This design was run with modified .lib files in place of the original ASAP7 PDK's. Gate delays, capacitances and power were changed (see the excerpt below), so these are not the results of the original ASAP7. The PDK's .lef, .gds and wire RC files are unchanged.

<file path="src/rtl/instr_prefetch_reg.sv">
// Purpose : instruction prefetch queue feeding a single instruction register (IR).
// Latency : one edge from accepted word to ir when the queue is empty (bypass);
//           otherwise words leave in arrival order as the IR advances.
// Backpressure: in_ready drops when the queue holds DEPTH words or flush is high;
//           it is computed from registered occupancy only, never from stall.
// Ports   : clk/rst_n (async active-low), in_valid/in_ready/in_instr fetch side,
//           stall/flush from decode, ir_valid/ir/opcode decode side, count = queue
//           occupancy (IR not included).
module instr_prefetch_reg #(
  parameter int WIDTH = 16,
  parameter int DEPTH = 4,
  parameter int OPW   = 4
) (
  input  logic                   clk,
  input  logic                   rst_n,
  input  logic                   in_valid,
  output logic                   in_ready,
  input  logic [WIDTH-1:0]       in_instr,
  input  logic                   stall,
  input  logic                   flush,
  output logic                   ir_valid,
  output logic [WIDTH-1:0]       ir,
  output logic [OPW-1:0]         opcode,
  output logic [$clog2(DEPTH):0] count
);

  localparam int AW = $clog2(DEPTH);
  localparam int CW = AW + 1;
  localparam logic [CW-1:0] FULL = CW'(DEPTH);

  logic [WIDTH-1:0] mem [DEPTH];
  logic [AW-1:0]    rd_ptr;
  logic [AW-1:0]    wr_ptr;

  logic push;
  logic advance;
  logic pop;
  logic bypass;
  logic fifo_wr;

  assign in_ready = (count < FULL) && !flush;
  assign push     = in_valid && in_ready;
  // IR takes a new word whenever it is empty or decode is not holding it.
  assign advance  = !ir_valid || !stall;
  assign pop      = advance && (count != '0);
  // Empty queue and IR advancing: the incoming word skips the queue entirely.
  assign bypass   = advance && (count == '0) && push;
  assign fifo_wr  = push && !bypass;

  assign opcode   = ir[WIDTH-1 -: OPW];

  // Queue storage needs no reset: occupancy and pointers define what is live.
  always_ff @(posedge clk) begin
    if (fifo_wr) begin
      mem[wr_ptr] <= in_instr;
    end
  end

  always_ff @(posedge clk or negedge rst_n) begin
    if (!rst_n) begin
      ir       <= '0;
      ir_valid <= 1'b0;
      count    <= '0;
      rd_ptr   <= '0;
      wr_ptr   <= '0;
    end else if (flush) begin
      // ir keeps its value; only its validity is dropped.
      ir_valid <= 1'b0;
      count    <= '0;
      rd_ptr   <= '0;
      wr_ptr   <= '0;
    end else begin
      if (pop) begin
        ir       <= mem[rd_ptr];
        ir_valid <= 1'b1;
        rd_ptr   <= rd_ptr + AW'(1);
      end else if (bypass) begin
        ir       <= in_instr;
        ir_valid <= 1'b1;
      end else if (advance) begin
        ir_valid <= 1'b0;
      end

      if (fifo_wr) begin
        wr_ptr <= wr_ptr + AW'(1);
      end

      // Write and read in the same cycle cancel out on occupancy.
      case ({fifo_wr, pop})
        2'b10:   count <= count + CW'(1);
        2'b01:   count <= count - CW'(1);
        default: count <= count;
      endcase
    end
  end

endmodule

</file>
<file path="config.mk">
export PLATFORM = asap7
export DESIGN_NAME = instr_prefetch_reg
export DESIGN_NICKNAME = d
export VERILOG_FILES = /design/src/rtl/instr_prefetch_reg.sv
export SDC_FILE = /design/constraint.sdc
export NUM_CORES = 1
export LEC_CHECK = 0
export ABC_AREA = 1
export BUFFER_PORTS_ARGS = -buffer_cell BUFx2_ASAP7_75t_R
export CELL_PAD_IN_SITES_DETAIL_PLACEMENT = 1
export CELL_PAD_IN_SITES_GLOBAL_PLACEMENT = 2
export CORE_ASPECT_RATIO = 1.5
export CORE_MARGIN = 1
export CORE_UTILIZATION = 35
export CORNER = TC
export CTS_CLUSTER_DIAMETER = 50
export DETAILED_ROUTE_END_ITERATION = 8
export PLACE_DENSITY = 0.72
export SYNTH_ARGS = -nofsm -noshare
export SYNTH_HDL_FRONTEND = slang
export SYNTH_SLANG_ARGS = --single-unit
export TC_NLDM_LIB_FILES = /design/modified/asap7sc7p5t_AO_RVT_TT_nldm_211120.lib /design/modified/asap7sc7p5t_INVBUF_RVT_TT_nldm_220122.lib /design/modified/asap7sc7p5t_OA_RVT_TT_nldm_211120.lib /design/modified/asap7sc7p5t_SIMPLE_RVT_TT_nldm_211120.lib /design/modified/asap7sc7p5t_SEQ_RVT_TT_nldm_220123.lib
export TNS_END_PERCENT = 10
</file>
<file path="constraint.sdc">
# times in ps, capacitances in fF
create_clock -name clk -period 880 [get_ports clk]
set_input_delay 176 -clock clk [delete_from_list [all_inputs] [get_ports clk]]
set_output_delay 176 -clock clk [all_outputs]
set_load 2 [all_outputs]
</file>
<file path="asap7_excerpts/config.mk">
# Some lines of asap7/config.mk
# The design's config.mk overrides what is set with ?=.
export DONT_USE_CELLS          = *x1p*_ASAP7* *xp*_ASAP7*
export DONT_USE_CELLS          += SDF* ICG*
export MIN_ROUTING_LAYER       ?= M2
export MIN_CLK_ROUTING_LAYER   ?= M4
export MAX_ROUTING_LAYER       ?= M7
</file>
<file path="asap7_excerpts/tech.lef">
# Some lines of asap7/lef/asap7_tech_1x_201209.lef
LAYER M1
  TYPE ROUTING ;
  DIRECTION VERTICAL ;
  PITCH 0.036 ;
  WIDTH 0.018 ;
END M1
LAYER M2
  TYPE ROUTING ;
  DIRECTION HORIZONTAL ;
  WIDTH 0.018 ;
  PITCH 0.045 0.036 ;
END M2
LAYER M3
  TYPE ROUTING ;
  DIRECTION VERTICAL ;
  PITCH 0.036 ;
  WIDTH 0.018 ;
END M3
LAYER M4
  TYPE ROUTING ;
  DIRECTION HORIZONTAL ;
  PITCH 0.048 ;
  WIDTH 0.024 ;
END M4
LAYER M5
  TYPE ROUTING ;
  DIRECTION VERTICAL ;
  PITCH 0.048 ;
  WIDTH 0.024 ;
END M5
LAYER M6
  TYPE ROUTING ;
  DIRECTION HORIZONTAL ;
  PITCH 0.064 ;
  WIDTH 0.032 ;
END M6
LAYER M7
  TYPE ROUTING ;
  DIRECTION VERTICAL ;
  PITCH 0.064 ;
  WIDTH 0.032 ;
  TYPE ROUTING ;
  DIRECTION VERTICAL ;
END M7
# Some lines of asap7/lef/asap7sc7p5t_28_R_1x_220121a.lef
SITE asap7sc7p5t
  CLASS CORE ;
  SIZE 0.054 BY 0.270 ;
END asap7sc7p5t
</file>
<file path="asap7_excerpts/setRC.tcl">
# Some lines of asap7/setRC.tcl
# Resistance in kohm and capacitance in fF, per um of wire. Final timing uses extracted values instead.
set_layer_rc -layer M2 -resistance 4.62311E-02 -capacitance 1.84542E-01
set_layer_rc -layer M3 -resistance 3.63251E-02 -capacitance 1.53955E-01
set_layer_rc -layer M4 -resistance 2.03083E-02 -capacitance 1.89434E-01
set_layer_rc -layer M5 -resistance 1.93005E-02 -capacitance 1.71593E-01
set_layer_rc -layer M6 -resistance 1.18619E-02 -capacitance 1.76146E-01
set_layer_rc -layer M7 -resistance 1.25311E-02 -capacitance 1.47030E-01
set_wire_rc -signal -resistance 3.23151E-02 -capacitance 1.73323E-01
set_wire_rc -clock -resistance 5.13971E-02 -capacitance 1.44549E-01
</file>
<file path="asap7_excerpts/modified/cells.lib">
/* modified .lib (not the original values) */
/* An excerpt, not the whole library; the values are the modified ones that the flow read. Cells:
   for some kinds of gate, the type with the most total area after synthesis (run 1). It also covers
   part of the worst setup path after layout (run 1). Some of that path's arcs have their delay
   table, with only the index points near the path's slews and loads. Further tables are examples,
   with their first few index points only. Units and nominal conditions, the same in each file, are
   given once. Everything else is left out. */
/* /design/modified/asap7sc7p5t_AO_RVT_TT_nldm_211120.lib (modified) */
library (asap7sc7p5t_AO_RVT_TT_nldm_211120) {
  delay_model : table_lookup;
  capacitive_load_unit (1,ff);
  leakage_power_unit : "1pW";
  time_unit : "1ps";
  voltage_unit : "1V";
  nom_voltage : 0.7;
  lu_table_template (delay_template_7x7_x1) {
    variable_1 : input_net_transition;
    variable_2 : total_output_net_capacitance;
  }
  power_lut_template (power_template_7x7_x1) {
    variable_1 : input_transition_time;
    variable_2 : total_output_net_capacitance;
  }
  cell (AOI21x1_ASAP7_75t_R) {
    area : 0.11664;
    leakage_power () {
      value : 63.4795;
    }
    pin (Y) {
      direction : output;
      function : "(!A1 * !B) + (!A2 * !B)";
      max_capacitance : 23.04;
      timing () {
        related_pin : "A1";
        timing_sense : negative_unate;
        timing_type : combinational;
        cell_rise (delay_template_7x7_x1) {
          index_1 ("5, 10");
          index_2 ("0.36, 0.72");
          values ( \
            "6.00351, 7.12625", \
            "6.91989, 8.03197" \
          );
        }
      }
      internal_power () {
        related_pin : "B";
        when : "(!A1 * !A2)";
        rise_power (power_template_7x7_x1) {
          index_1 ("5, 10");
          index_2 ("0.36, 0.72, 1.44");
          values ( \
            "0.147121, 0.14941, 0.152204", \
            "0.143789, 0.146636, 0.149212" \
          );
        }
      }
    }
    pin (A1) {
      direction : input;
      capacitance : 0.878891;
    }
    pin (A2) {
      direction : input;
      capacitance : 0.760998;
    }
    pin (B) {
      direction : input;
      capacitance : 0.896152;
    }
  }
}
/* /design/modified/asap7sc7p5t_INVBUF_RVT_TT_nldm_220122.lib (modified) */
library (asap7sc7p5t_INVBUF_RVT_TT_nldm_211120) {
  lu_table_template (delay_template_7x7_x1) {
    variable_1 : input_net_transition;
    variable_2 : total_output_net_capacitance;
  }
  power_lut_template (power_template_7x7_x1) {
    variable_1 : input_transition_time;
    variable_2 : total_output_net_capacitance;
  }
  cell (BUFx2_ASAP7_75t_R) {
    area : 0.0729;
    leakage_power () {
      value : 64.1202;
    }
    pin (Y) {
      direction : output;
      function : "A";
      max_capacitance : 92.16;
      timing () {
        related_pin : "A";
        timing_sense : positive_unate;
        timing_type : combinational;
        cell_rise (delay_template_7x7_x1) {
          index_1 ("5, 10, 20");
          index_2 ("2.88, 5.76, 11.52");
          values ( \
            "24.1837, 31.319, 44.9791", \
            "26.2235, 33.4895, 47.0683", \
            "30.1077, 37.2114, 50.7871" \
          );
        }
        cell_fall (delay_template_7x7_x1) {
          index_1 ("10, 20, 40, 80");
          index_2 ("1.44, 2.88, 5.76");
          values ( \
            "23.7821, 27.4051, 33.616", \
            "28.1245, 31.6465, 37.7783", \
            "35.7201, 39.4375, 45.6727", \
            "46.1977, 50.2027, 56.7589" \
          );
        }
      }
    }
    pin (A) {
      direction : input;
      capacitance : 0.496879;
    }
  }
  cell (INVx1_ASAP7_75t_R) {
    area : 0.04374;
    leakage_power () {
      value : 43.485;
    }
    pin (Y) {
      direction : output;
      function : "!A";
      max_capacitance : 46.08;
      timing () {
        related_pin : "A";
        timing_sense : negative_unate;
        timing_type : combinational;
        cell_rise (delay_template_7x7_x1) {
          index_1 ("5, 10, 20");
          index_2 ("0.72, 1.44");
          values ( \
            "5.80201, 8.26665", \
            "7.30746, 9.75736", \
            "9.73829, 12.8256" \
          );
        }
      }
      internal_power () {
        related_pin : "A";
        rise_power (power_template_7x7_x1) {
          index_1 ("5, 10, 20");
          index_2 ("0.72, 1.44");
          values ( \
            "0.113066, 0.116024", \
            "0.1081, 0.110891", \
            "0.106359, 0.108124" \
          );
        }
      }
    }
    pin (A) {
      direction : input;
      capacitance : 0.483544;
    }
  }
}
/* /design/modified/asap7sc7p5t_OA_RVT_TT_nldm_211120.lib (modified) */
library (asap7sc7p5t_OA_RVT_TT_nldm_211120) {
  lu_table_template (delay_template_7x7_x1) {
    variable_1 : input_net_transition;
    variable_2 : total_output_net_capacitance;
  }
  cell (OA21x2_ASAP7_75t_R) {
    area : 0.10206;
    leakage_power () {
      value : 133.367;
    }
    pin (Y) {
      direction : output;
      function : "(A1 * B) + (A2 * B)";
      max_capacitance : 92.16;
      timing () {
        related_pin : "A1";
        timing_sense : positive_unate;
        timing_type : combinational;
        cell_rise (delay_template_7x7_x1) {
          index_1 ("5, 10");
          index_2 ("1.44, 2.88");
          values ( \
            "21.0349, 24.7127", \
            "22.5516, 26.2269" \
          );
        }
      }
    }
    pin (A1) {
      direction : input;
      capacitance : 0.538043;
    }
    pin (A2) {
      direction : input;
      capacitance : 0.567344;
    }
    pin (B) {
      direction : input;
      capacitance : 0.555474;
    }
  }
}
/* /design/modified/asap7sc7p5t_SIMPLE_RVT_TT_nldm_211120.lib (modified) */
library (asap7sc7p5t_SIMPLE_RVT_TT_nldm_211120) {
  lu_table_template (delay_template_7x7_x1) {
    variable_1 : input_net_transition;
    variable_2 : total_output_net_capacitance;
  }
  cell (AND2x2_ASAP7_75t_R) {
    area : 0.08748;
    leakage_power () {
      value : 133.31;
    }
    pin (Y) {
      direction : output;
      function : "(A * B)";
      max_capacitance : 92.16;
      timing () {
        related_pin : "A";
        timing_sense : positive_unate;
        timing_type : combinational;
        cell_rise (delay_template_7x7_x1) {
          index_1 ("5, 10");
          index_2 ("1.44, 2.88, 5.76");
          values ( \
            "16.8746, 19.9862, 25.3924", \
            "17.9264, 21.0287, 26.4557" \
          );
        }
      }
    }
    pin (A) {
      direction : input;
      capacitance : 0.405994;
    }
    pin (B) {
      direction : input;
      capacitance : 0.44211;
    }
  }
  cell (FAx1_ASAP7_75t_R) {
    area : 0.20412;
    leakage_power () {
      value : 103.973;
    }
    pin (CON) {
      direction : output;
      function : "(!A * !B) + (!A * !CI) + (!B * !CI)";
      max_capacitance : 46.08;
      timing () {
        related_pin : "A";
        timing_sense : negative_unate;
        timing_type : combinational;
        cell_rise (delay_template_7x7_x1) {
          index_1 ("5, 10, 20");
          index_2 ("0.72, 1.44, 2.88");
          values ( \
            "24.0923, 31.1597, 45.2172", \
            "26.0991, 33.234, 47.2743", \
            "29.6901, 36.816, 50.9122" \
          );
        }
      }
    }
    pin (SN) {
      direction : output;
      function : "(A * B * !CI) + (A * !B * CI) + (!A * B * CI) + (!A * !B * !CI)";
      max_capacitance : 46.08;
    }
    pin (A) {
      direction : input;
      capacitance : 1.73561;
    }
    pin (B) {
      direction : input;
      capacitance : 1.89687;
    }
    pin (CI) {
      direction : input;
      capacitance : 1.41974;
    }
  }
  cell (NAND2x1_ASAP7_75t_R) {
    area : 0.08748;
    leakage_power () {
      value : 37.4066;
    }
    pin (Y) {
      direction : output;
      function : "(!A) + (!B)";
      max_capacitance : 46.08;
      timing () {
        related_pin : "A";
        timing_sense : negative_unate;
        timing_type : combinational;
        cell_rise (delay_template_7x7_x1) {
          index_1 ("5, 10");
          index_2 ("0.72, 1.44, 2.88");
          values ( \
            "7.1602, 9.2055, 13.1947", \
            "8.34382, 10.4563, 14.4322" \
          );
        }
      }
    }
    pin (A) {
      direction : input;
      capacitance : 1.16842;
    }
    pin (B) {
      direction : input;
      capacitance : 1.16859;
    }
  }
  cell (NOR2x1_ASAP7_75t_R) {
    area : 0.08748;
    leakage_power () {
      value : 48.4171;
    }
    pin (Y) {
      direction : output;
      function : "(!A * !B)";
      max_capacitance : 46.08;
    }
    pin (A) {
      direction : input;
      capacitance : 0.801088;
    }
    pin (B) {
      direction : input;
      capacitance : 0.813744;
    }
  }
  cell (NOR2x2_ASAP7_75t_R) {
    area : 0.1458;
    pin (Y) {
      direction : output;
      function : "(!A * !B)";
      max_capacitance : 92.16;
      timing () {
        related_pin : "A";
        timing_sense : negative_unate;
        timing_type : combinational;
        cell_fall (delay_template_7x7_x1) {
          index_1 ("40, 80, 160");
          index_2 ("1.44, 2.88");
          values ( \
            "19.8583, 24.1013", \
            "26.7124, 32.1894", \
            "36.1737, 43.7005" \
          );
        }
      }
    }
    pin (A) {
      direction : input;
      capacitance : 1.54463;
    }
    pin (B) {
      direction : input;
      capacitance : 1.64066;
    }
  }
  cell (OR3x1_ASAP7_75t_R) {
    area : 0.08748;
    leakage_power () {
      value : 52.3568;
    }
    pin (Y) {
      direction : output;
      function : "(A) + (B) + (C)";
      max_capacitance : 46.08;
      timing () {
        related_pin : "A";
        timing_sense : positive_unate;
        timing_type : combinational;
        cell_rise (delay_template_7x7_x1) {
          index_1 ("5, 10, 20");
          index_2 ("0.72, 1.44");
          values ( \
            "8.7811, 10.8009", \
            "9.88706, 11.903", \
            "11.7846, 13.8054" \
          );
        }
      }
    }
    pin (A) {
      direction : input;
      capacitance : 0.550103;
    }
    pin (B) {
      direction : input;
      capacitance : 0.514348;
    }
    pin (C) {
      direction : input;
      capacitance : 0.514614;
    }
  }
  cell (TIEHIx1_ASAP7_75t_R) {
    area : 0.04374;
    leakage_power () {
      value : 0.385807;
    }
    pin (H) {
      direction : output;
      function : "1";
    }
  }
}
/* /design/modified/asap7sc7p5t_SEQ_RVT_TT_nldm_220123.lib (modified) */
library (asap7sc7p5t_SEQ_RVT_TT_nldm_220123) {
  lu_table_template (delay_template_7x7) {
    variable_1 : input_net_transition;
    variable_2 : total_output_net_capacitance;
  }
  power_lut_template (passive_power_template_7x1) {
    variable_1 : input_transition_time;
  }
  cell (DFFHQNx1_ASAP7_75t_R) {
    area : 0.2916;
    leakage_power () {
      value : 107.976;
    }
    pin (QN) {
      direction : output;
      function : "IQN";
      max_capacitance : 46.08;
      timing () {
        related_pin : "CLK";
        timing_sense : non_unate;
        timing_type : rising_edge;
        cell_rise (delay_template_7x7) {
          index_1 ("5, 10, 20");
          index_2 ("0.72, 1.44");
          values ( \
            "51.1053, 56.4168", \
            "52.9863, 58.3038", \
            "56.5379, 61.8568" \
          );
        }
      }
    }
    pin (CLK) {
      direction : input;
      capacitance : 0.545946;
      internal_power () {
        when : "(!D * !QN)";
        fall_power (passive_power_template_7x1) {
          index_1 ("5, 10");
          values ( \
            "0.568099, 0.564701" \
          );
        }
      }
    }
    pin (D) {
      direction : input;
      capacitance : 0.642645;
    }
    ff (IQN,IQNN) {
      clocked_on : "CLK";
      next_state : "!D";
    }
  }
}
</file>
# results with the modified .lib
== Word level (Yosys, flattened, before mapping) ==
Memory sizes are Yosys's and may differ from the RTL's.
Cells that the tools add are included.

* $add $sub $neg: 4
* $lt $le $gt $ge: 1
* Equality and inequality tests: 2
* Multiplexer cells: 14
* Bitwise gates (word level): 1
* Reduce and logical (&&, ||, !) cells: 19

{| class="wikitable"
|+ Operator list
! operator !! count
|-
| 16-bit 2-to-1 mux || 2
|-
| 2-bit 2-to-1 mux || 4
|-
| 1-bit logical AND || 6
|-
| 1-bit 2-to-1 mux || 6
|-
| 3-bit one-hot mux with 2 select lines || 1
|-
| 2-bit nonzero test || 3
|-
| 3-bit nonzero test || 2
|-
| 2-bit by 1-bit adder with 2-bit output (second input constant) || 2
|-
| 1-bit zero test || 4
|-
| 4-bit nonzero test || 1
|-
| 3-bit by 1-bit adder with 3-bit output (second input constant) || 1
|-
| 3-bit zero test || 1
|-
| 3-bit < comparator (second input constant) || 1
|-
| 3-bit 2-to-1 mux || 1
|-
| 3-bit by 1-bit subtractor with 3-bit output (second input constant) || 1
|-
| 2-bit by 1-bit equality test with 1-bit output (second input constant) || 1
|-
| 2-bit equality test (second input constant) || 1
|-
| 2-bit AND reduction || 1
|-
| 1-bit logical OR || 1
|-
| 1-bit inverter || 1
|}

* Flip-flop bits (word level): 24
* RAM bits: 64
* Logic and storage cells: 47
* Memories: 1

{| class="wikitable"
|+ Memories
! memory !! depth !! width !! read ports !! clocked after Yosys merged registers in !! wr ports !! RTL line !! source
|-
| mem || 4 || 16 || 1 || 0 || 1 || 31 || <nowiki>logic [WIDTH-1:0] mem [DEPTH];</nowiki>
|}

== Logic depth before layout (Yosys ltp) ==
Gate-level depths: netlist (run 1).

* Depth in word-level cells: 9
* Gate-level depth with buffers: 10
* Depth with buffers taken out: 9

== Worst setup path before layout (run 1) ==
OpenSTA, ideal clock, no wires.

* Path type: input to output
* From: in flush
* To: out in_ready
* Arrival: 222.1 ps
* Path slack: 481.9 ps
* Stages: 2
* Buffers on the path: 1
* Cells stage by stage: BUFx3 > NOR2x2

* Longest elaborated chain between the ends: 2

{| class="wikitable"
|+ Ends and longest elaborated chain
! what !! RTL line !! source
|-
| start, declared || 20 || <nowiki>input logic flush,</nowiki>
|-
| 1-bit zero test || 41 || <nowiki>assign in_ready = (count < FULL) && !flush;</nowiki>
|-
| 1-bit logical AND || 41 ||
|-
| end, declared || 17 || <nowiki>output logic in_ready,</nowiki>
|}

Every way passes these cells.

== Worst setup path in the final report (run 1) ==
Ends and elaborated chain as after synthesis.

== Use of the excerpt's cells after synthesis (run 1) ==
{| class="wikitable"
|+ Cells by type
! cell !! count !! total area (um^2)
|-
| AOI21x1 || 184 || 21.462
|-
| DFFHQNx1 || 64 || 18.662
|-
| INVx1 || 128 || 5.599
|-
| OA21x2 || 20 || 2.041
|-
| NAND2x1 || 23 || 2.012
|-
| BUFx2 || 27 || 1.968
|-
| AND2x2 || 19 || 1.662
|-
| NOR2x1 || 7 || 0.612
|-
| OR3x1 || 3 || 0.262
|-
| FAx1 || 1 || 0.204
|-
| NOR2x2 || 1 || 0.146
|-
| TIEHIx1 || 1 || 0.044
|-
| other types (13) || 105 || 17.875
|-
| total || 583 || 72.550
|}

== Worst setup path after layout (run 1), arc by arc ==
With extracted wires. A load is pins plus wire; the timer also models wire resistance, so a delay can differ from the table's value at that load.

* Path type: input to output
* Arrival at the input port: 176.0 ps

{| class="wikitable"
|+ Arcs
! cell !! timing arc !! edges !! wire delay to the input (ps) !! input slew (ps) !! fanout !! output load (fF) !! cell delay (ps) !! output arrival (ps)
|-
| BUFx2 || A -> Y || rise -> rise || 0.1 || 0.2 || 8 || 7.64 || 32.9 || 209.0
|-
| NOR2x2 || A -> Y || rise -> fall || 1.9 || 46.4 || 2 || 2.21 || 23.3 || 234.1
|-
| BUFx2 || A -> Y || fall -> fall || 0.2 || 23.0 || 1 || 2.24 || 31.1 || 265.4
|}

* Arrival: 265.7 ps
* Data required time: 704.0 ps
* Path slack: 438.3 ps

# results with the modified .lib
==> results_dict.tcl, run 1 <==
set metrics [dict create \
    cts.sinks 88 \
    fillCellCount 1280 \
    ir_drop_mv 1.160 \
    max_slew_margin_pct 29.73 \
    track_usage_pct 7.262 \
    critPathSlowestCell "BUFx2" \
    startpoint "flush" \
    worst-slew-pin-transition_ps 224.9 \
    crit_path_end "in_ready" \
    regToRegSetupSlack_ps 463 \
    ant_nets 0 \
    slew_viol_final 0 \
    place_hpwl_mm 1.055 \
    dieArea_um2 270.1 \
    initial_utilization_pct 35.28 \
    async_reset_ff_share_pct 27.27 \
    fin_crit_ps 441.7 \
    io_buffer_count 45 \
    rr_worst_depth 7 \
    rows 65 \
    cts_resized 0 \
    drc 0 \
    route.m3.wl_um 802 \
    place_congestion 0.5103 \
    cp_num_cells 3 \
    die_y_um 19.63 \
    cts_buffer_depth 2 \
    clkTransAtPathRegs_ps 37 \
    place_inst 741 \
    synth_comb_area_leader "compound AO/OA/AOI/OAI gates" \
    cts_tree "done" \
    synth-compound-area-share_pct 39.55 \
    synth-adder-area-share_pct 0.2814 \
    wirelength_m2_um 625 \
    synth-xor-area-share_pct 0 \
    synthTopCellsByArea "AOI21x1, DFFHQNx1, DFFASRHQNx1" \
    power_density_nw_per_um2 7598 \
    drt_first_pass_iters 3 \
    worstPathRequired_ps 704 \
    synth_top_area_share_pct 29.58 \
    synth_common_cells "AOI21x1, INVx1, DFFHQNx1" \
    leakage_uw 0.03038 \
    ctsHoldBuffers 0 \
    worstSetupPathType "primary input to output port" \
    grt_max_degree 52 \
    crit_path_max_fanout 8 \
    cpMostUsedCell "BUFx2" \
    yosysWarnings 1 \
    grt_setup_unrepaired "no" \
    clk_latency_ps 83 \
    setup_viol 0 \
    synth-simple-area-share_pct 8.300 \
    fin_skew_ps 7.070 \
    p_int_uw 328.0 \
    instances_no_fill 757 \
    syn_to_final_growth_pct 9.586 \
    p_comb_share_pct 48.5 \
    dr_wl_m4_um 69 \
    r2r_end "wr_ptr[1]" \
    final_hold_viol_count 0 \
    num_vias 4704 \
    startpoint_type "primary input" \
    path_delay_family "buffers and inverters" \
    sw_frac_of_total_pct 45.70 \
    cts_max_level 3 \
    cts_setup_buffers 0 \
    slowest_delay_ps 33 \
    wl_per_cell_um 2.029 \
    ios 46 \
    crit_arrival_ps 266 \
    grt_pass1_wl_mm 2.447 \
    rr_startpoint "count[2]" \
    critPathBufInv 2 \
    yosysMostFrequentCell "AOI21x1" \
    netlist.top_cell.by_area "AOI21x1" \
    dieWidth_um 13.76 \
    via_per_inst 6.214 \
    ys_seq_area_share_pct 38.26 \
    cts-buffers-inserted 9 \
    nets 644 \
    cp-end-kind "output port" \
    drtIter0Drc 63 \
    grt_overflow 0 \
    synth_flop_cell "DFFHQNx1" \
    grt_pass1_vias 4801 \
    pwr-share-clk_pct 11.5 \
    drive_gt1_share_pct 17.70 \
    hold_class "register to register" \
    fmax_mhz 2264 \
    wl_mm 1.536 \
    syn_inst 583 \
    syn_area_per_cell_um2 0.1244 \
    antenna_cells 0 \
    synth.ff_latch_count 88 \
    switching_power_uw 276.1 \
    pwr-share-seq_pct 40.0 \
    cp_cell_sequence "BUFx2, NOR2x2, BUFx2" \
    netlist_area_um2 72.55 \
    fin_tns_setup_ps 0 \
    yosys.cell_types.count 25 \
    period_share_pct 50.19 \
    status "finished clean" \
    core_um2 205.7 \
    max_cap_viol_count 0 \
    cts_root_buffer "BUFx4" \
]
metal layers:
| layer | global-route usage, % | part of all wire, % | vias up |
|---|---|---|---|
| M3 | 15.81 | 52 | 130 |
| M7 | 0 | 0 | - |
| M6 | 0 | 0 | 0 |
| M4 | 1.949 | 4.5 | 30 |
| M5 | 2.054 | 2.5 | 0 |
| M1 | - | - | 1896 |
| M2 | 15.26 | 41 | 2648 |
power groups by stage:
stage	Combinational, uW	Sequential, uW	Clock (uW)
2_1_floorplan	259	243	0
5_1_grt	318	245	73.9
3_3_place_gp	290	248	0
4_1_cts	298	242	70.5
3_5_place_dp	298	248	0
6_report	293	242	69.2
cell usage in the layout (no fill, tap or decap), types with 2 or more instances in the layout:
cell         Yosys  final
OA21x2          20     20
AND3x1           2      2
AOI21x1        184    184
AO21x1          35     35
INVx6            0      2
NOR2x1           7      7
CKINVDCx8        0      3
BUFx3           10      2
BUFx4            0      9
DFFHQNx1        64     64
INVx1          128    128
DFFASRHQNx1     24     24
NAND2x1         23     23
AND2x4           4      4
OAI21x1         17     17
AND2x2          19     19
OR3x1            3      3
BUFx2           27     45
NAND3x1          3      3
TIEHIx1          1     24
area by class of cell:
class                           instances  area (um2)  area share (%)
Multi-Input combinational cell        321       34.92           43.92
Sequential cell                        88       27.76           34.92
Inverter                              130       5.759           7.244
Tap cell                              130       3.791           4.768
Timing Repair Buffer                   48       3.689           4.640
Clock inverter                          7       1.618           2.036
Tie cell                               24       1.050           1.320
Clock buffer                            9      0.9185           1.155
stage by stage:
| step | instance area (um2) | worst slack [ps] | util, % | power, uW | hold slack, ps |
|---|---|---|---|---|---|
| 2_1_floorplan | 73.56 | 481.9 | - | 502.0 | 55.03 |
| 3_3_place_gp | 76.73 | 378.1 | 37.31 | 537.6 | 55.80 |
| 3_5_place_dp | 76.97 | 372.6 | 37.43 | 546.0 | 56.65 |
| 4_1_cts | 79.50 | 438.2 | 38.66 | 611.0 | 54.52 |
| 5_1_grt | 79.50 | 434.7 | 38.66 | 637.0 | 56.25 |
| 6_report | 79.50 | 438.3 | 38.66 | 604.1 | 54.02 |
flip-flops by register name, indices dropped and copies added (netlist names):
register / flops
wr_ptr: 2
count: 3
ir: 16
ir_valid: 1
mem: 64
rd_ptr: 2
cell families after synthesis:
kind of cell    after synthesis
compound gates              257
buf+inv                     173
flops                        88
simple gates                 63
fa+ha+maj                     1
other cells                   1
worst min-delay path: stages (launching register included):
cell and delay [ps]:
DFFHQNx1 57, INVx1 9, AOI21x1 6, AOI21x1 5
how the worst min path moves through the flow:
stage                     startpoint          to  slack [ps]  depth (start not counted)
final                      mem[3][5]   mem[3][5]          54                          3
after floorplan            mem[3][0]   mem[3][0]          55                          3
after CTS                 mem[3][13]  mem[3][13]          55                          3
after global routing      mem[3][13]  mem[3][13]          56                          3
after global placement    mem[3][13]  mem[3][13]          56                          3
after detailed placement  mem[3][13]  mem[3][13]          57                          3
Power figures use the tool's default switching activity.
==> run 2: changes to the inputs <==
--- a/config.mk
+++ b/config.mk
@@ -5,7 +5,7 @@
 export SDC_FILE = /design/constraint.sdc
 export NUM_CORES = 1
 export LEC_CHECK = 0
-export ABC_AREA = 1
+export ABC_AREA = 0
 export BUFFER_PORTS_ARGS = -buffer_cell BUFx2_ASAP7_75t_R
 export CELL_PAD_IN_SITES_DETAIL_PLACEMENT = 1
 export CELL_PAD_IN_SITES_GLOBAL_PLACEMENT = 2
@@ -15,7 +15,7 @@
 export CORNER = TC
 export CTS_CLUSTER_DIAMETER = 50
 export DETAILED_ROUTE_END_ITERATION = 8
-export PLACE_DENSITY = 0.72
+export PLACE_DENSITY = 0.75
 export SYNTH_ARGS = -nofsm -noshare
 export SYNTH_HDL_FRONTEND = slang
 export SYNTH_SLANG_ARGS = --single-unit
==> constraint.sdc (replaced) <==
# times in ps, capacitances in fF
create_clock -name clk -period 381 [get_ports clk]
set_input_delay 76.2 -clock clk [delete_from_list [all_inputs] [get_ports clk]]
set_output_delay 76.2 -clock clk [all_outputs]
set_load 2 [all_outputs]
# results with the modified .lib
==> run 2 against run 1 <==
Count of clock-buffer cells in the layout increased by 6. Clock power grew 120%. Register-to-register slack lost 380 ps. Die area down 9.2%. Combinational power grew 67%. Via count shrank 2.0%. Wire length decreased by 3.1%. Final cell count is 9.5% lower. Critical path type is now register to output port. Critical endpoint unchanged. Largest cell class unchanged.
==> results_dict.tcl, run 2 <==
set metrics [dict create \
    status "finished clean" \
    fin_skew_ps 5.626 \
    power_uw 1103 \
    max_slew_margin_pct 51.48 \
    crit_path_end "in_ready" \
    nets 580 \
    fmax_mhz 3099 \
    worst-slew-pin-transition_ps 155.3 \
    rows 61 \
    yosysWarnings 1 \
    ios 46 \
    dieArea_um2 245.1 \
    drive_gt1_share_pct 28.06 \
    cts_root_buffer "BUFx4" \
    wl_mm 1.489 \
    via_per_inst 6.730 \
    power_density_nw_per_um2 15400 \
    crit_path_max_fanout 9 \
    dieWidth_um 13.12 \
    cp_cell_sequence "BUFx3, AND2x2, BUFx2" \
    cts_resized 0 \
    largest_registers "mem: 64 flops, ir: 16 flops, count: 3 flops" \
    crit_arrival_ps 246 \
    synth.ff_latch_count 88 \
    instances_no_fill 685 \
    ctsHoldBuffers 0 \
    ys_seq_area_share_pct 42.76 \
    netlist_area_um2 64.93 \
    rr_startpoint "rd_ptr[0]" \
    synth_flop_cell "DFFHQNx1" \
    die_y_um 18.68 \
    leakage_uw 0.03349 \
    clkTransAtPathRegs_ps 34 \
    hold_class "primary input to register" \
    route.m3.wl_um 796 \
    drt_first_pass_iters 4 \
    startpoint_type "register" \
    grt_overflow 0 \
    slew_viol_final 0 \
    worstSetupPathType "register to output port" \
    syn_inst 511 \
    worstPathRequired_ps 305 \
    regMostFlops "mem" \
    drc 0 \
    synthTopCellsByArea "DFFHQNx1, DFFASRHQNx1, OA211x2" \
    startpoint "count[2]" \
    cts-buffers-inserted 9 \
    final_hold_viol_count 0 \
    antenna_cells 0 \
    async_reset_ff_share_pct 27.27 \
    cp-end-kind "output port" \
    ir_drop_mv 5.396 \
    grt_pass1_wl_mm 2.298 \
    largest_reg_flops 64 \
    place_inst 669 \
    period_share_pct 84.68 \
    fin_tns_setup_ps 0 \
    fin_crit_ps 322.6 \
    fillCellCount 1152 \
    ant_nets 0 \
    cts_buffer_depth 2 \
    setup_viol 0 \
    io_buffer_count 45 \
    grt_pass1_vias 4518 \
    grt_setup_unrepaired "no" \
    initial_utilization_pct 35.61 \
    drtIter0Drc 120 \
    max_cap_viol_count 0 \
    critPathSlowestCell "DFFASRHQNx1" \
    regToRegSetupSlack_ps 79 \
    clk_latency_ps 78 \
    grt_max_degree 34 \
    yosysMostFrequentCell "INVx1" \
    netlist.top_cell.by_area "DFFHQNx1" \
    cts.sinks 88 \
    cts_setup_buffers 0 \
    core_um2 182.3 \
    cts_max_level 3 \
    rr_worst_depth 5 \
    slowest_delay_ps 80 \
    mostFrequentLayoutCells "INVx1, DFFHQNx1, AO21x1" \
    wl_per_cell_um 2.174 \
    cts_tree "done" \
    num_vias 4610 \
    syn_area_per_cell_um2 0.1271 \
    r2r_end "ir[5]" \
    track_usage_pct 7.360 \
    dr_wl_m4_um 65 \
    place_hpwl_um 959.6 \
    wirelength_m2_um 588 \
    synth_top_area_share_pct 28.74 \
    final_common_cell "INVx1" \
    yosys.cell_types.count 34 \
    syn_to_final_growth_pct 10.31 \
    place_congestion 0.5240 \
    synth_common_cells "INVx1, DFFHQNx1, AO21x1" \
]
run 2: changes by cell type after synthesis, moves of 20 or more:
cell     delta
AND3x1     +32
AO21x1     +20
AOI21x1   -181
INVx1      -40
NAND2x1    +29
OA211x2    +51
run 2: per-layer routing:
metal | GRT usage [%] | part of all wire, % | vias up
M5 | 1.875 | 2.6 | 0
M1 | - | - | 1800
M7 | 0 | 0 | -
M2 | 15.49 | 39 | 2604
M4 | 1.639 | 4.4 | 37
M3 | 16.53 | 53 | 169
M6 | 0 | 0 | 0
run 2: final cells by class:
| type | instances | area, um2 | share of cell area (%) |
|---|---|---|---|
| Clock buffer | 15 | 1.837 | 2.565 |
| Inverter | 90 | 3.966 | 5.537 |
| Tap cell | 122 | 3.558 | 4.967 |
| Multi-Input combinational cell | 290 | 29.04 | 40.55 |
| Sequential cell | 88 | 27.76 | 38.76 |
| Timing Repair Buffer | 55 | 4.330 | 6.046 |
| Tie cell | 24 | 1.050 | 1.466 |
| Clock inverter | 1 | 0.07290 | 0.1018 |
run 2: worst min path at each step:
| stage | slack (ps) | startpoint | endpoint | depth (start not counted) |
|---|---|---|---|---|
| 6_report | 12 | flush | wr_ptr[1] | 2 |
| 5_1_grt | 7 | flush | wr_ptr[1] | 2 |
| 4_1_cts | 9 | flush | wr_ptr[1] | 2 |
| 3_5_place_dp | 59 | mem[1][0] | mem[1][0] | 2 |
| 3_3_place_gp | 59 | mem[1][0] | mem[1][0] | 2 |
| 2_1_floorplan | 53 | rst_n | count[0] | 0 |
run 2: metrics by stage:
step                      setup WS (ps)  util, %  cell area, um2  hold slack [ps]
after floorplan                   113.8        -           65.93            53.13
after global placement            82.44    38.23           69.71            59.07
after detailed placement          79.45    38.23           69.71            59.28
after CTS                         56.42    39.28           71.62            9.015
after global routing              48.83    39.28           71.62            6.611
final                             58.36    39.28           71.62            11.64
run 2: critical path, delay by kind of cell (launching register included):
kind          cells  cell delay, ps
buf+inv           2              66
simple gates      1              22
flops             1              80
run 2: cell families after synthesis:
logic type                 after synthesis  synth area share, %
and+or+nand+nor                        155                22.86
adders and majority gates                1               0.3144
other                                    1              0.06737
buffers and inverters                  132                12.44
DFF                                     88                42.76
AOI/OAI and AO/OA                      133                21.31
xor gates and xnor gates                 1               0.2470
run 2: where the power goes:
| part | switching (uW) | leakage [uW] | internal [uW] |
|---|---|---|---|
| clock network | 99.5 | 0.00116 | 53.4 |
| registers | 56.0 | 0.00870 | 404 |
| logic | 272 | 0.0236 | 217 |
| total | 428 | 0.0335 | 675 |
==> run 3: changes to the inputs <==
--- a/config.mk
+++ b/config.mk
@@ -5,7 +5,7 @@
 export SDC_FILE = /design/constraint.sdc
 export NUM_CORES = 1
 export LEC_CHECK = 0
-export ABC_AREA = 0
+export ABC_AREA = 1
 export BUFFER_PORTS_ARGS = -buffer_cell BUFx2_ASAP7_75t_R
 export CELL_PAD_IN_SITES_DETAIL_PLACEMENT = 1
 export CELL_PAD_IN_SITES_GLOBAL_PLACEMENT = 2
@@ -15,7 +15,7 @@
 export CORNER = TC
 export CTS_CLUSTER_DIAMETER = 50
 export DETAILED_ROUTE_END_ITERATION = 8
-export PLACE_DENSITY = 0.75
+export PLACE_DENSITY = 0.72
 export SYNTH_ARGS = -nofsm -noshare
 export SYNTH_HDL_FRONTEND = slang
 export SYNTH_SLANG_ARGS = --single-unit
==> constraint.sdc (replaced) <==
# times in ps, capacitances in fF
create_clock -name clk -period 300 [get_ports clk]
set_input_delay 60 -clock clk [delete_from_list [all_inputs] [get_ports clk]]
set_output_delay 60 -clock clk [all_outputs]
set_load 2 [all_outputs]
# results with the modified .lib
==> run 3 against run 2 <==
Clock power grew 27%. Worst hold slack lost 9.6 ps. Sequential power up 53%. Critical path depth is 3 higher. Final area rose by 14%. Sequential share of layout area fell by 4.8 points. Wire length up 7.4%. Non-clock buffer count is 23 higher. Utilization grew 0.47 points. Via count rose by 8.2%. Combinational power is 83% higher. Critical path type is now register to register. Critical endpoint is now count[1]. Largest cell class unchanged. Largest power group unchanged.
==> results_dict.tcl, run 3 (synthesis results as in run 1) <==
set metrics [dict create \
    regMostFlops "mem" \
    power_density_nw_per_um2 21980 \
    rows 65 \
    worst-slew-pin-transition_ps 152.1 \
    dieArea_um2 270.1 \
    grt_pass1_vias 5018 \
    io_buffer_count 45 \
    status "finished clean" \
    setup_viol 0 \
    dieWidth_um 13.76 \
    pwr-share-clk_pct 10.8 \
    cts_root_buffer "BUFx4" \
    cts_tree "done" \
    die_y_um 19.63 \
    timing.hold.ws_ps 1.995 \
    crit_path_end "count[1]" \
    wl_per_cell_um 2.037 \
    leakage_uw 0.03227 \
    track_usage_pct 7.563 \
    via_per_inst 6.354 \
    cts.sinks 88 \
    grt_setup_unrepaired "no" \
    drtIter0Drc 51 \
    wirelength_m2_um 630 \
    clk_latency_ps 81 \
    ant_nets 0 \
    drc 0 \
    crit_arrival_ps 347 \
    worstSetupPathType "register to register" \
    antenna_cells 0 \
    final_common_cell "AOI21x1" \
    grt_pass1_wl_mm 2.547 \
    mostFrequentLayoutCells "AOI21x1, INVx1, DFFHQNx1" \
    fmax_mhz 3446 \
    fin_crit_ps 290.2 \
    cts_max_level 3 \
    drive_gt1_share_pct 21.22 \
    nets 674 \
    max_cap_viol_count 0 \
    r2r_end "count[1]" \
    pwr-share-seq_pct 39.3 \
    crit_path_max_fanout 6 \
    place_congestion 0.5265 \
    regToRegSetupSlack_ps 10 \
    syn_to_final_growth_pct 12.68 \
    fin_tns_setup_ps 0 \
    ios 46 \
    fin_skew_ps 7.937 \
    rr_worst_depth 6 \
    dr_wl_m4_um 69 \
    cts_buffer_depth 2 \
    sw_frac_of_total_pct 44.34 \
    clkTransAtPathRegs_ps 36 \
    p_int_uw 1000 \
    drt_first_pass_iters 3 \
    slew_viol_final 0 \
    max_slew_margin_pct 52.46 \
    period_share_pct 96.74 \
    largest_registers "mem: 64 flops, ir: 16 flops, count: 3 flops" \
    num_vias 4988 \
    final_hold_viol_count 0 \
    rr_startpoint "count[0]" \
    core_um2 205.7 \
    wl_mm 1.599 \
    cts-buffers-inserted 9 \
    grt_overflow 0 \
    switching_power_uw 796.8 \
    place_hpwl_mm 1.146 \
    route.m3.wl_um 860 \
    startpoint_type "register" \
    cp-end-kind "register" \
    startpoint "count[0]" \
    grt_max_degree 34 \
    ir_drop_mv 3.528 \
    initial_utilization_pct 35.28 \
    hold_class "primary input to register" \
    worstPathRequired_ps 356 \
    largest_reg_flops 64 \
    p_comb_share_pct 49.9 \
]
[run 3: power groups by stage]
stage,registers [uW],clock network (uW),logic [uW]
2_1_floorplan,712,0,760
3_3_place_gp,723,0,884
3_5_place_dp,725,0,903
4_1_cts,708,199,908
5_1_grt,716,209,965
6_report,706,194,897
[run 3: cell type report]
type	count	area, um2
Sequential cell	88	27.76
Clock inverter	1	0.04374
Clock buffer	13	1.793
Multi-Input combinational cell	321	34.92
Fill cell	1321	123.9
Tie cell	24	1.050
Tap cell	130	3.791
Timing Repair Buffer	78	6.619
Inverter	130	5.774
[run 3: what timing repair did]
| action | 4_1_cts | 5_1_grt |
|---|---|---|
| hold endpoints to repair | 0 | 15 |
| setup buffers | 1 | 1 |
| hold buffers | 0 | 7 |
| gates resized for setup | 1 | 2 |
| endpoints found under the setup margin | 2 | 2 |
[run 3: critical path: stages, from the launching register on]
cell,delay [ps]
DFFASRHQNx1,71
BUFx3,27
NAND3x1,12
NAND2x1,23
NOR2x1,25
FAx1,86
OAI22x1,24
[run 3: metal layers]
layer  up-vias  global-route usage (%)  part of all wire [%]
M7           -                       0                     0
M6           0                       0                     0
M5           0                   2.221                   2.4
M4          32                   1.236                   4.3
M3         167                   17.05                    54
M2        2835                   15.86                    39
M1        1954                       -                     -
[run 3: worst min path at each step]
stage	start	endpoint	slack, ps	depth (start not counted)
global route	in_instr[6]	mem[3][6]	0.1	3
CTS	rst_n	ir[3]	0.1	1
detailed placement	mem[3][6]	mem[3][6]	57	3
floorplan	rst_n	count[0]	37	0
global placement	mem[3][11]	mem[3][11]	56	3
finish	in_instr[8]	mem[2][8]	2	3
[run 3: per-stage QoR]
stage	power (uW)	setup WS [ps]	cell area (um2)	instances	util [%]
finish	1797	9.789	81.75	785	39.75
global route	1890	0.2595	81.75	785	39.75
CTS	1814	1.848	81.12	777	39.45
detailed placement	1629	20.16	79.18	762	38.50
global placement	1607	23.10	79.18	762	38.50
floorplan	1472	12.53	73.56	606	-
